**config.mk**
```make
export PLATFORM = asap7
export DESIGN_NAME = mem_bus_initiator
export DESIGN_NICKNAME = d
export VERILOG_FILES = /design/src/rtl/mem_bus_pkg.sv /design/src/rtl/mem_bus_timer.sv /design/src/rtl/mem_bus_initiator.sv
export SDC_FILE = /design/constraint.sdc
export NUM_CORES = 1
export LEC_CHECK = 0
export BUFFER_PORTS_ARGS = -buffer_cell BUFx2_ASAP7_75t_R
export CAP_MARGIN = 15
export CELL_PAD_IN_SITES_DETAIL_PLACEMENT = 1
export CELL_PAD_IN_SITES_GLOBAL_PLACEMENT = 2
export CORE_ASPECT_RATIO = 0.9
export CORE_MARGIN = 1
export CORE_UTILIZATION = 33
export CORNER = BC
export DETAILED_ROUTE_END_ITERATION = 6
export GPL_ROUTABILITY_DRIVEN = 0
export PLACE_DENSITY_LB_ADDON = 0.12
export RECOVER_POWER = 100
export SLEW_MARGIN = 0
export SYNTH_ARGS = -nofsm -noshare
export SYNTH_HDL_FRONTEND = slang
export SYNTH_SLANG_ARGS = --single-unit
```
**constraint.sdc**
```tcl
# times in ps, capacitances in fF
create_clock -name clk -period 570 [get_ports clk]
set_clock_uncertainty 15 [all_clocks]
set_input_delay 57 -clock clk [delete_from_list [all_inputs] [get_ports clk]]
set_output_delay 57 -clock clk [all_outputs]
set_load 2 [all_outputs]
```
**src/rtl/mem_bus_pkg.sv**
```systemverilog
`default_nettype none
// ============================================================================
// mem_bus_pkg : shared types and constants for the cs/rw single-word memory bus
// Revision    : 1.0
// ============================================================================
package mem_bus_pkg;

  typedef enum logic [2:0] {
    ST_IDLE   = 3'd0,
    ST_WDATA  = 3'd1,
    ST_ACCESS = 3'd2,
    ST_GAP    = 3'd3,
    ST_DONE   = 3'd4
  } bus_state_t;

  localparam logic RW_READ  = 1'b1;
  localparam logic RW_WRITE = 1'b0;

  localparam int ADDR_W_DEFAULT = 16;

  // Bus addresses are byte addresses to 32-bit words; the low two bits are dropped.
  function automatic int word_addr_w(input int addr_w);
    return addr_w - 2;
  endfunction

endpackage
`default_nettype wire

```
**src/rtl/mem_bus_timer.sv**
```systemverilog
`default_nettype none
// ============================================================================
// mem_bus_timer : loadable down-counter with clear; o_expired while count is 0
// Revision      : 1.0
// ============================================================================
module mem_bus_timer #(
  parameter int CNT_W = 4
) (
  input  logic             clk,
  input  logic             reset,
  input  logic             i_clear,
  input  logic             i_load,
  input  logic [CNT_W-1:0] i_load_val,
  input  logic             i_en,
  output logic             o_expired
);

  logic [CNT_W-1:0] r_cnt;

  always_ff @(posedge clk) begin
    if (reset || i_clear) begin
      r_cnt <= '0;
    end else if (i_load) begin
      r_cnt <= i_load_val;
    end else if (i_en && (r_cnt != '0)) begin
      r_cnt <= r_cnt - 1'b1;
    end
  end

  assign o_expired = (r_cnt == '0);

endmodule
`default_nettype wire

```
**src/rtl/mem_bus_initiator.sv**
```systemverilog
`default_nettype none
// ============================================================================
// mem_bus_initiator : burst command initiator for the cs/rw single-word bus
// Revision          : 1.0
// ============================================================================
module mem_bus_initiator
  import mem_bus_pkg::*;
#(
  parameter int ADDR_W  = 16,
  parameter int DATA_W  = 32,
  parameter int LEN_W   = 8,
  parameter int TIMEOUT = 15
) (
  input  logic              clk,
  input  logic              reset,
  input  logic              cmd_valid,
  output logic              cmd_ready,
  input  logic              cmd_rw,
  input  logic [ADDR_W-1:0] cmd_addr,
  input  logic [LEN_W-1:0]  cmd_len,
  input  logic              wd_valid,
  output logic              wd_ready,
  input  logic [DATA_W-1:0] wd_data,
  output logic              rsp_valid,
  output logic [DATA_W-1:0] rsp_data,
  output logic              done,
  output logic              err,
  output logic              cs,
  output logic              rw,
  output logic [ADDR_W-1:0] addr,
  output logic [DATA_W-1:0] bus_wdata,
  input  logic [DATA_W-1:0] bus_rdata,
  input  logic              bus_ready
);

  localparam int WA_W  = word_addr_w(ADDR_W);
  localparam int TMR_W = $clog2(TIMEOUT);

  bus_state_t r_state;
  bus_state_t w_next;

  logic              r_rw;
  logic [WA_W-1:0]   r_waddr;
  logic [LEN_W-1:0]  r_beats;
  logic              r_err_sticky;
  logic              r_cs;
  logic              r_rsp_valid;
  logic [DATA_W-1:0] r_rsp_data;
  logic              r_done;
  logic              r_err;
  logic [DATA_W-1:0] r_wdata;

  logic w_beat_ok;
  logic w_timeout;
  logic w_expired;
  logic w_tmr_load;
  logic w_unused_addr_lsb;

  assign w_unused_addr_lsb = ^cmd_addr[1:0];

  always_ff @(posedge clk) begin
    if (reset) begin
      r_state <= ST_IDLE;
    end else begin
      r_state <= w_next;
    end
  end

  always_comb begin
    w_next    = r_state;
    w_beat_ok = 1'b0;
    w_timeout = 1'b0;
    unique case (r_state)
      ST_IDLE: begin
        if (cmd_valid) begin
          w_next = (cmd_rw == RW_READ) ? ST_ACCESS : ST_WDATA;
        end
      end
      ST_WDATA: begin
        if (wd_valid) begin
          w_next = ST_ACCESS;
        end
      end
      ST_ACCESS: begin
        // A completion arriving on the last allowed cycle still counts as a good beat.
        if (bus_ready) begin
          w_beat_ok = 1'b1;
          w_next    = ST_GAP;
        end else if (w_expired) begin
          w_timeout = 1'b1;
          w_next    = ST_GAP;
        end
      end
      ST_GAP: begin
        if (r_err_sticky || (r_beats == '0)) begin
          w_next = ST_DONE;
        end else begin
          w_next = (r_rw == RW_READ) ? ST_ACCESS : ST_WDATA;
        end
      end
      ST_DONE: begin
        w_next = ST_IDLE;
      end
      default: begin
        w_next = ST_IDLE;
      end
    endcase
  end

  // Loaded with TIMEOUT-1 on entry so cs stays high for exactly TIMEOUT cycles.
  assign w_tmr_load = (w_next == ST_ACCESS) && (r_state != ST_ACCESS);

  mem_bus_timer #(
    .CNT_W (TMR_W)
  ) u_timer (
    .clk        (clk),
    .reset      (reset),
    .i_clear    (r_state == ST_DONE),
    .i_load     (w_tmr_load),
    .i_load_val (TMR_W'(TIMEOUT - 1)),
    .i_en       (r_state == ST_ACCESS),
    .o_expired  (w_expired)
  );

  always_ff @(posedge clk) begin
    if (reset) begin
      r_rw         <= RW_WRITE;
      r_waddr      <= '0;
      r_beats      <= '0;
      r_err_sticky <= 1'b0;
      r_cs         <= 1'b0;
      r_rsp_valid  <= 1'b0;
      r_rsp_data   <= '0;
      r_done       <= 1'b0;
      r_err        <= 1'b0;
      r_wdata      <= '0;
    end else begin
      r_cs        <= (w_next == ST_ACCESS);
      r_rsp_valid <= w_beat_ok && (r_rw == RW_READ);
      r_done      <= (w_next == ST_DONE);
      r_err       <= (w_next == ST_DONE) && r_err_sticky;

      if (w_beat_ok && (r_rw == RW_READ)) begin
        r_rsp_data <= bus_rdata;
      end

      if (w_timeout) begin
        r_err_sticky <= 1'b1;
      end else if (r_state == ST_DONE) begin
        r_err_sticky <= 1'b0;
      end

      if ((r_state == ST_IDLE) && cmd_valid) begin
        r_rw    <= cmd_rw;
        r_waddr <= cmd_addr[ADDR_W-1:2];
        r_beats <= cmd_len;
      end

      if ((r_state == ST_WDATA) && wd_valid) begin
        r_wdata <= wd_data;
      end

      // Word address wraps naturally at the top of the address space.
      if (r_state == ST_GAP) begin
        r_waddr <= r_waddr + 1'b1;
        if (r_beats != '0) begin
          r_beats <= r_beats - 1'b1;
        end
      end
    end
  end

  assign cmd_ready = (r_state == ST_IDLE);
  assign wd_ready  = (r_state == ST_WDATA);
  assign cs        = r_cs;
  assign rw        = r_rw;
  assign addr      = {r_waddr, 2'b00};
  assign bus_wdata = r_wdata;
  assign rsp_valid = r_rsp_valid;
  assign rsp_data  = r_rsp_data;
  assign done      = r_done;
  assign err       = r_err;

endmodule
`default_nettype wire

```
==> impl_metrics.json, run 1 <==
{
  "ys_types": 30,
  "r2r_cells": 4,
  "synth.most_common_cell": "INVx1",
  "startpoint_type": "flop",
  "seqPwrFrac_pct": 45.6,
  "syn_inst": 526,
  "status": "complete, but fails checks",
  "grt_pass1_vias": 5141,
  "routed_wl_um": 1610,
  "rsz0062_at_grt": "no",
  "final_nets": 772,
  "core.rowCount": 49,
  "async_reset_ff_share_pct": 0,
  "wl_m4_um": 140,
  "die_y_um": 15.4,
  "cts.sink_count": 98,
  "setup_slack_ps": 188,
  "internal_power_mw": 0.499,
  "max_freq_mhz": 2620,
  "yosys.area.top_type_share_pct": 43.7,
  "crit_arrival_ps": 406,
  "yosys.area_share.adder_pct": 0,
  "start_util_pct": 33.4,
  "p_sw_mw": 0.198,
  "cp_max_fo": 65,
  "dr.max_layer_used": "M5",
  "clk_pin_slew_ps": 22,
  "critical_path_class": "flop to flop",
  "required_ps": 594,
  "via_per_inst": 6.47,
  "grt_usage_pct": 7.63,
  "die_area_um2": 259,
  "critPathMaxStageDelay_ps": 154,
  "min_period_over_period_pct": 67.0,
  "grt_pass1_wl_um": 2530,
  "design.core.area_um2": 196,
  "post-route-drc-count": 0,
  "violations": "max-capacitance violations, max-slew violations",
  "syn_area_um2": 65.5,
  "ctsResizeCount": 0,
  "dr.pass1.iters": 2,
  "io_pins": 181,
  "ys_top_cells_by_area": "DFFHQNx1 44%, OA211x2 13%, NAND2x1 9.5%",
  "antenna_cells": 0,
  "synth_seq_cells": 98,
  "numCtsBuffers": 9,
  "cts_max_level": 3,
  "synthToLayoutAreaGrowth_pct": 23.7,
  "p_per_area_nw_per_um2": 8610,
  "grt_max_degree": 76,
  "r2r-start": "r_state[2]",
  "cts_tree": "done",
  "drt_iter0_drc": 129,
  "dieWidth_um": 16.8,
  "clkPwrFrac_pct": 29.5,
  "tns_ps": 0,
  "insertion_delay_ps": 50,
  "endpoint_kind": "flop",
  "cpMaxStageDelayCell": "OR3x1",
  "rr_endpoint": "rsp_data[15]",
  "ys_seq_area_share_pct": 43.7,
  "clk_path_buf_depth": 2,
  "pre_cts_ws_ps": 282,
  "maxCapViolCount": 1,
  "synth.avg_cell_area_um2": 0.124,
  "slew_violations": 66,
  "portBuffers": 176,
  "fillers": 1273,
  "power_leakage_nw": 49.2,
  "synth_xor_xnor_area_share_pct": 0.735,
  "swShare_pct": 28.4,
  "holdBufCountCts": 0,
  "crit_path_start": "r_state[2]",
  "endpoint": "rsp_data[15]",
  "hold_viol_final": 0,
  "ir_worst_vdd_uv": 3010,
  "route.m3.wl_um": 717,
  "hpwl_um": 1170,
  "fin_crit_ps": 382,
  "synthTopCellsByCount": "101 x INVx1, 98 x DFFHQNx1, 72 x OA211x2",
  "synth_compound_area_share_pct": 23.9,
  "wl_m2_um": 640,
  "vias": 5046,
  "drt-wirelength-per-cell_um": 2.07,
  "post-cts-setup-buffer-count": 0,
  "worstMarginPinSlew_ps": 416,
  "design_area_um2": 80.9,
  "hold_depth": 3,
  "combPwrFrac_pct": 24.9,
  "ys.flop_type": "DFFHQNx1",
  "yosys_warnings": 1,
  "synth_comb_area_leader": "compound AO/OA/AOI/OAI gates",
  "rrSetupSlack_ps": 188,
  "post-synth-top-area-cell": "DFFHQNx1",
  "drive_gt1_share_pct": 44.6,
  "max_slew_margin_pct": -29.9,
  "root_buffer": "BUFx4",
  "crit_chain": "NAND2x1 -> OR2x2 -> OR3x1 -> OA211x2",
  "ant_nets": 0,
  "setup_viol": 0,
  "placed_area_um2": 78.5,
  "grt_remaining_overflow": 0,
  "synth_simple_gate_area_share_pct": 20.4,
  "hold_path.class": "input pin to flop"
}
## per-layer routing
metal  up-vias  GRT usage (%)
M5           0           3.52
M2        2630           16.3
M1        2043              -
M6           0              0
M4         107           3.11
M7           -              0
M3         266           14.5
## per-stage QoR
step	instances	power (mW)	util (%)	hold WS, ps
2_1_floorplan	527	0.456	-	24.8
3_3_place_gp	765	0.498	40.1	27.3
3_5_place_dp	765	0.500	40.1	27.7
4_1_cts	780	0.701	41.4	2.63
5_1_grt	780	0.719	41.4	2.07
6_report	780	0.697	41.4	5.13
## critical path, delay by kind of cell, from the launching register on
kind               cells  cell delay, ps
AOI/OAI and AO/OA      1              50
DFF                    1              65
and+or+nand+nor        3             201
## power by group through the flow
stage	sequential [mW]	combinational, mW	clock [mW]
3_3_place_gp	0.328	0.170	0
4_1_cts	0.318	0.173	0.210
2_1_floorplan	0.324	0.133	0
6_report	0.317	0.173	0.206
5_1_grt	0.320	0.183	0.217
3_5_place_dp	0.328	0.172	0
## layout by cell type, fill, tap and decap left out, drive strengths merged
cell    synthesis  final
OR3            13     13
OAI22           1      1
AOI211          3      3
DFFHQN         98     98
AND2            8      8
NAND2          71     71
AND4            5      5
NOR2           15     15
AND3           16     16
BUF            38    190
AOI21          10     10
AO21           15     15
TIELO           1      2
OR4             7      7
OR5             3      3
XNOR2           2      2
NOR3            2      2
INV           102    105
OAI21           2      2
OR2             4      4
OA211          72     72
OA21           23     23
NAND3           2      2
XOR2            1      1
AO32            7      7
AOI22           2      2
AO221           3      3
## worst min-delay path by stage
stage / startpoint / end / slack, ps
after floorplan: r_waddr[1] / r_waddr[1] / 25
after global placement: r_waddr[1] / r_waddr[1] / 27
after detailed placement: r_waddr[1] / r_waddr[1] / 28
after CTS: cmd_len[1] / r_beats[1] / 3
after global routing: cmd_addr[12] / r_waddr[10] / 2
final: cmd_len[1] / r_beats[1] / 5
## registers in the layout, summed over array words and instances (netlist names)
signal and count:
r_beats 8, r_state 3, rw 1, bus_wdata 32, cs 1, r_waddr 14, r_err_sticky 1, err 1
rsp_valid 1, u_timer.r_cnt 4, rsp_data 32
## kinds of logic after synthesis
logic type                count (synthesis)
DFF                                      98
AOI/OAI and AO/OA                       138
other                                     1
and+or+nand+nor                         146
buffers and inverters                   140
xor gates and xnor gates                  3
## layout make-up
| type | instances | area, µm² | area share, % |
|---|---|---|---|
| clock buffers | 12 | 2.23 | 2.76 |
| multi-input cells | 287 | 29.5 | 36.4 |
| clock inverters | 3 | 0.262 | 0.324 |
| tie cells | 2 | 0.0875 | 0.108 |
| flip-flops and latches | 98 | 28.6 | 35.3 |
| repair buffers | 178 | 13.0 | 16.0 |
| inverters | 102 | 4.46 | 5.51 |
| well taps | 98 | 2.86 | 3.53 |
Power figures use the tool's default switching activity.
==> run 2: changes to the inputs <==
--- a/config.mk
+++ b/config.mk
@@ -11,7 +11,7 @@
 export CELL_PAD_IN_SITES_GLOBAL_PLACEMENT = 2
 export CORE_ASPECT_RATIO = 0.9
 export CORE_MARGIN = 1
-export CORE_UTILIZATION = 33
+export CORE_UTILIZATION = 31
 export CORNER = BC
 export DETAILED_ROUTE_END_ITERATION = 6
 export GPL_ROUTABILITY_DRIVEN = 0
==> constraint.sdc (replaced) <==
# times in ps, capacitances in fF
create_clock -name clk -period 373 [get_ports clk]
set_clock_uncertainty 15 [all_clocks]
set_input_delay 37.3 -clock clk [delete_from_list [all_inputs] [get_ports clk]]
set_output_delay 37.3 -clock clk [all_outputs]
set_load 2 [all_outputs]
==> impl_metrics.json, run 2 (synthesis results as in run 1) <==
{
  "numCtsBuffers": 9,
  "grt_usage_pct": 7.78,
  "io_pins": 181,
  "p_per_area_nw_per_um2": 11100,
  "dieWidth_um": 17.3,
  "design.core.area_um2": 206,
  "die_area_um2": 273,
  "grt_pass1_vias": 5778,
  "cpMaxStageDelayCell": "BUFx2",
  "setup_viol": 0,
  "max_freq_mhz": 3220,
  "drive_gt1_share_pct": 54.2,
  "final_cells": 926,
  "drt-wirelength-per-cell_um": 1.93,
  "r2r_cells": 5,
  "power_leakage_nw": 54.6,
  "crit_chain": "INVx1 -> OR4x2 -> BUFx2 -> NAND2x1 -> OA211x2",
  "ant_nets": 0,
  "clk_path_buf_depth": 2,
  "status": "complete, no violations",
  "crit_arrival_ps": 336,
  "grt_max_degree": 65,
  "rr_endpoint": "bus_wdata[18]",
  "crit_path_start": "r_state[2]",
  "maxCapViolCount": 0,
  "min_period_over_period_pct": 83.1,
  "wl_m2_um": 722,
  "hpwl_um": 1190,
  "grt_pass1_wl_um": 2750,
  "insertion_delay_ps": 50,
  "ir_worst_vdd_uv": 2580,
  "startpoint_type": "flop",
  "whs_ps": 3.04,
  "endpoint": "bus_wdata[18]",
  "hold_path.class": "input pin to flop",
  "placed_area_um2": 79.0,
  "antenna_cells": 0,
  "max_slew_margin_pct": 34.4,
  "cts_max_level": 3,
  "fin_crit_ps": 310,
  "cts.sink_count": 98,
  "routed_wl_um": 1790,
  "dr.pass1.iters": 4,
  "route.m3.wl_um": 831,
  "die_y_um": 15.8,
  "critPathMaxStageDelay_ps": 75,
  "final_common_cell": "BUFx2",
  "wl_m4_um": 118,
  "required_ps": 399,
  "root_buffer": "BUFx4",
  "crit_family": "buffers and inverters",
  "critical_path_class": "flop to flop",
  "cts_tree": "done",
  "p_total_mw": 1.01,
  "dp.cells": 771,
  "pre_cts_ws_ps": 110,
  "start_util_pct": 31.7,
  "design_area_um2": 90.8,
  "hold_viol_final": 0,
  "layout_common_cells": "320 x BUFx2, 102 x INVx1, 98 x DFFHQNx1",
  "cp_max_fo": 64,
  "worstMarginPinSlew_ps": 210,
  "post-route-drc-count": 0,
  "grt_remaining_overflow": 0,
  "post-cts-setup-buffer-count": 0,
  "rrSetupSlack_ps": 63,
  "crit_cells": 5,
  "endpoint_kind": "flop",
  "final_nets": 916,
  "r2r-start": "r_state[2]",
  "via_per_inst": 6.17,
  "portBuffers": 176,
  "slew_violations": 0,
  "rsz0062_at_grt": "no",
  "tns_ps": 0,
  "core.rowCount": 50,
  "final_util_pct": 44.0,
  "clk_pin_slew_ps": 22,
  "vias": 5712,
  "worstPathBufferInverterCount": 2,
  "drt_iter0_drc": 103,
  "setup_slack_ps": 62.9,
  "synthToLayoutAreaGrowth_pct": 38.8
}
==> run 2: changes by cell type in the layout (fill, tap and decap cells not counted), sizes merged <==
cell     change
BUF        +143
CKINVDC      +1
==> run 2: where the power goes <==
group          total, mW  leakage, nW  switching, mW  internal [mW]
combinational      0.297         37.4          0.134          0.163
clock              0.225         1.20          0.145         0.0802
sequential         0.485         16.0         0.0342          0.451
==> run 2: final cells by class <==
cell class                 instances  area, µm²
sequential                        98       28.6
inverter                         102       4.46
timing repair buffer             322       23.5
tap                              100       2.92
fill                            1462        115
clock buffer                      11       1.15
clock inverter                     4      0.627
multi-input combinational        287       29.5
tie                                2     0.0875
==> run 2: per-layer routing <==
layer / vias to the layer above / track usage (%)
M7: - / 0
M6: 2 / 0
M5: 2 / 3.01
M4: 113 / 2.31
M3: 270 / 15.7
M2: 2994 / 16.9
M1: 2331 / -
==> run 2: worst min-delay path by stage <==
stage,end,startpoint,depth (start not counted)
after floorplan,r_waddr[1],r_waddr[1],1
after global placement,r_waddr[1],r_waddr[1],1
after detailed placement,r_waddr[1],r_waddr[1],1
after CTS,rsp_data[18],bus_rdata[18],3
after global routing,rsp_data[29],bus_rdata[29],3
final,cs,reset,2
==> run 2: repair_timing <==
action,CTS,global route
hold endpoints to repair,81,26
hold buffers,114,26
resized for setup,0,0
==> run 3: changes to the inputs <==
==> constraint.sdc (replaced) <==
# times in ps, capacitances in fF
create_clock -name clk -period 290 [get_ports clk]
set_clock_uncertainty 15 [all_clocks]
set_input_delay 29 -clock clk [delete_from_list [all_inputs] [get_ports clk]]
set_output_delay 29 -clock clk [all_outputs]
set_load 2 [all_outputs]
==> impl_metrics.json, run 3 (synthesis results as in run 1) <==
{
  "cpMaxStageDelayCell": "DFFHQNx1",
  "grt_max_degree": 65,
  "setup_viol": 0,
  "startpoint_type": "flop",
  "start_util_pct": 31.7,
  "grt_pass1_vias": 5928,
  "drive_gt1_share_pct": 56.3,
  "fillers": 1442,
  "status": "complete, no violations",
  "die_area_um2": 273,
  "slew_violations": 0,
  "power_leakage_nw": 57.5,
  "endpoint_kind": "flop",
  "cp_max_fo": 29,
  "wl_m2_um": 719,
  "post-route-drc-count": 0,
  "io_pins": 181,
  "internal_power_mw": 0.956,
  "vias": 5853,
  "hold_viol_final": 0,
  "ant_nets": 0,
  "synthToLayoutAreaGrowth_pct": 44.0,
  "seqPwrFrac_pct": 45.9,
  "wl_m4_um": 122,
  "clkPwrFrac_pct": 25.2,
  "max_slew_margin_pct": 68.9,
  "critPathMaxStageDelay_ps": 66,
  "ctsResizeCount": 0,
  "swShare_pct": 29.8,
  "required_ps": 318,
  "cts.sink_count": 98,
  "layout_common_cells": "355 x BUFx2, 102 x INVx1, 98 x DFFHQNx1",
  "clk_pin_slew_ps": 23,
  "rsz0062_at_grt": "no",
  "dieWidth_um": 17.3,
  "ir_worst_vdd_uv": 3720,
  "p_per_area_nw_per_um2": 14400,
  "antenna_cells": 0,
  "post-cts-setup-buffer-count": 0,
  "hold_path.class": "input pin to flop",
  "insertion_delay_ps": 50,
  "cts_tree": "done",
  "core.rowCount": 50,
  "p_total_mw": 1.36,
  "clk_path_buf_depth": 2,
  "design_area_um2": 94.3,
  "hpwl_um": 1220,
  "route.m3.wl_um": 823,
  "critical_path_class": "flop to flop",
  "cts_max_level": 3,
  "fin_crit_ps": 263,
  "die_y_um": 15.8,
  "placed_area_um2": 79.4,
  "drt_iter0_drc": 90,
  "numCtsBuffers": 9,
  "final_nets": 954,
  "tns_ps": 0,
  "crit_family": "simple AND/OR/NAND/NOR gates",
  "grt_usage_pct": 7.94,
  "design.core.area_um2": 206,
  "crit_arrival_ps": 291,
  "min_period_over_period_pct": 90.8,
  "maxCapViolCount": 0,
  "max_freq_mhz": 3800,
  "grt_remaining_overflow": 0,
  "worstMarginPinSlew_ps": 99.4,
  "final_common_cell": "BUFx2",
  "routed_wl_um": 1790,
  "drt-wirelength-per-cell_um": 1.86,
  "grt_pass1_wl_um": 2810,
  "root_buffer": "BUFx4",
  "combPwrFrac_pct": 28.9,
  "p_sw_mw": 0.405,
  "worstPathBufferInverterCount": 1,
  "cp_common_cell": "NAND2x1",
  "portBuffers": 176,
  "crit_chain": "NAND2x1 -> OR2x2 -> OR3x1 -> BUFx6f -> NAND2x1 -> OA211x2",
  "via_per_inst": 6.07,
  "dr.pass1.iters": 2
}
run 3: changes by cell type in the layout (fill, tap and decap cells not counted):
cell,delta
BUFx12,+1
CKINVDCx6p67,+1
BUFx4f,-2
CKINVDCx5p33,-1
INVx3,+2
INVx6,-2
BUFx2,+35
BUFx6f,+3
BUFx3,+1
BUFx24,+1
run 3: final cells by class:
class / instances / area [µm²] / share of cell area, %
clock buffer: 12 / 1.66 / 1.76
multi-input combinational: 287 / 29.5 / 31.3
timing repair buffer: 360 / 26.5 / 28.1
tap: 100 / 2.92 / 3.09
inverter: 102 / 4.46 / 4.73
tie: 2 / 0.0875 / 0.0928
sequential: 98 / 28.6 / 30.3
clock inverter: 4 / 0.569 / 0.603
run 3: worst paths after layout:
| check | startpoint | endpoint | slack (ps) | cells after the start |
|---|---|---|---|---|
| setup / recovery | r_state[0] | rsp_data[11] | 27 | 6 |
| hold / removal | bus_ready | r_err_sticky | 2 | 4 |
| setup reg to reg | r_state[0] | rsp_data[11] | 27 | 6 |
| hold reg to reg | r_waddr[1] | r_waddr[1] | 28 | 1 |
run 3: what timing repair did:
| action | CTS | global route |
|---|---|---|
| setup endpoints to repair | 0 | 0 |
| hold buffers | 160 | 15 |
| hold endpoints to repair | 90 | 14 |
run 3: power by group through the flow:
| stage | sequential [mW] | combinational (mW) | clock, mW |
|---|---|---|---|
| after floorplan | 0.636 | 0.261 | 0 |
| after global placement | 0.645 | 0.337 | 0 |
| after detailed placement | 0.645 | 0.339 | 0 |
| after CTS | 0.624 | 0.390 | 0.354 |
| after global routing | 0.628 | 0.413 | 0.366 |
| final | 0.624 | 0.393 | 0.344 |
run 3: worst min-delay path, cell delays in order:
cell,delay [ps]
BUFx2,10
BUFx2,14
NOR2x1,8
AO32x1,18
run 3: through the flow:
step / utilization [%] / instances / worst slack (ps) / hold WS, ps
6_report: 45.7 / 965 / 26.8 / 1.99
5_1_grt: 45.7 / 965 / 19.5 / -0.211
4_1_cts: 45.2 / 950 / 38.9 / -11.9
3_5_place_dp: 38.5 / 774 / 43.4 / 27.2
3_3_place_gp: 38.5 / 774 / 44.3 / 26.0
2_1_floorplan: - / 527 / 60.2 / 17.2
run 3: per-layer routing:
layer	up-vias	share of wire [%]	global-route usage, %
M7	-	0	0
M6	0	0	0
M5	0	7.0	3.21
M4	116	6.8	2.52
M3	295	46	15.8
M2	3034	40	17.3
M1	2408	-	-
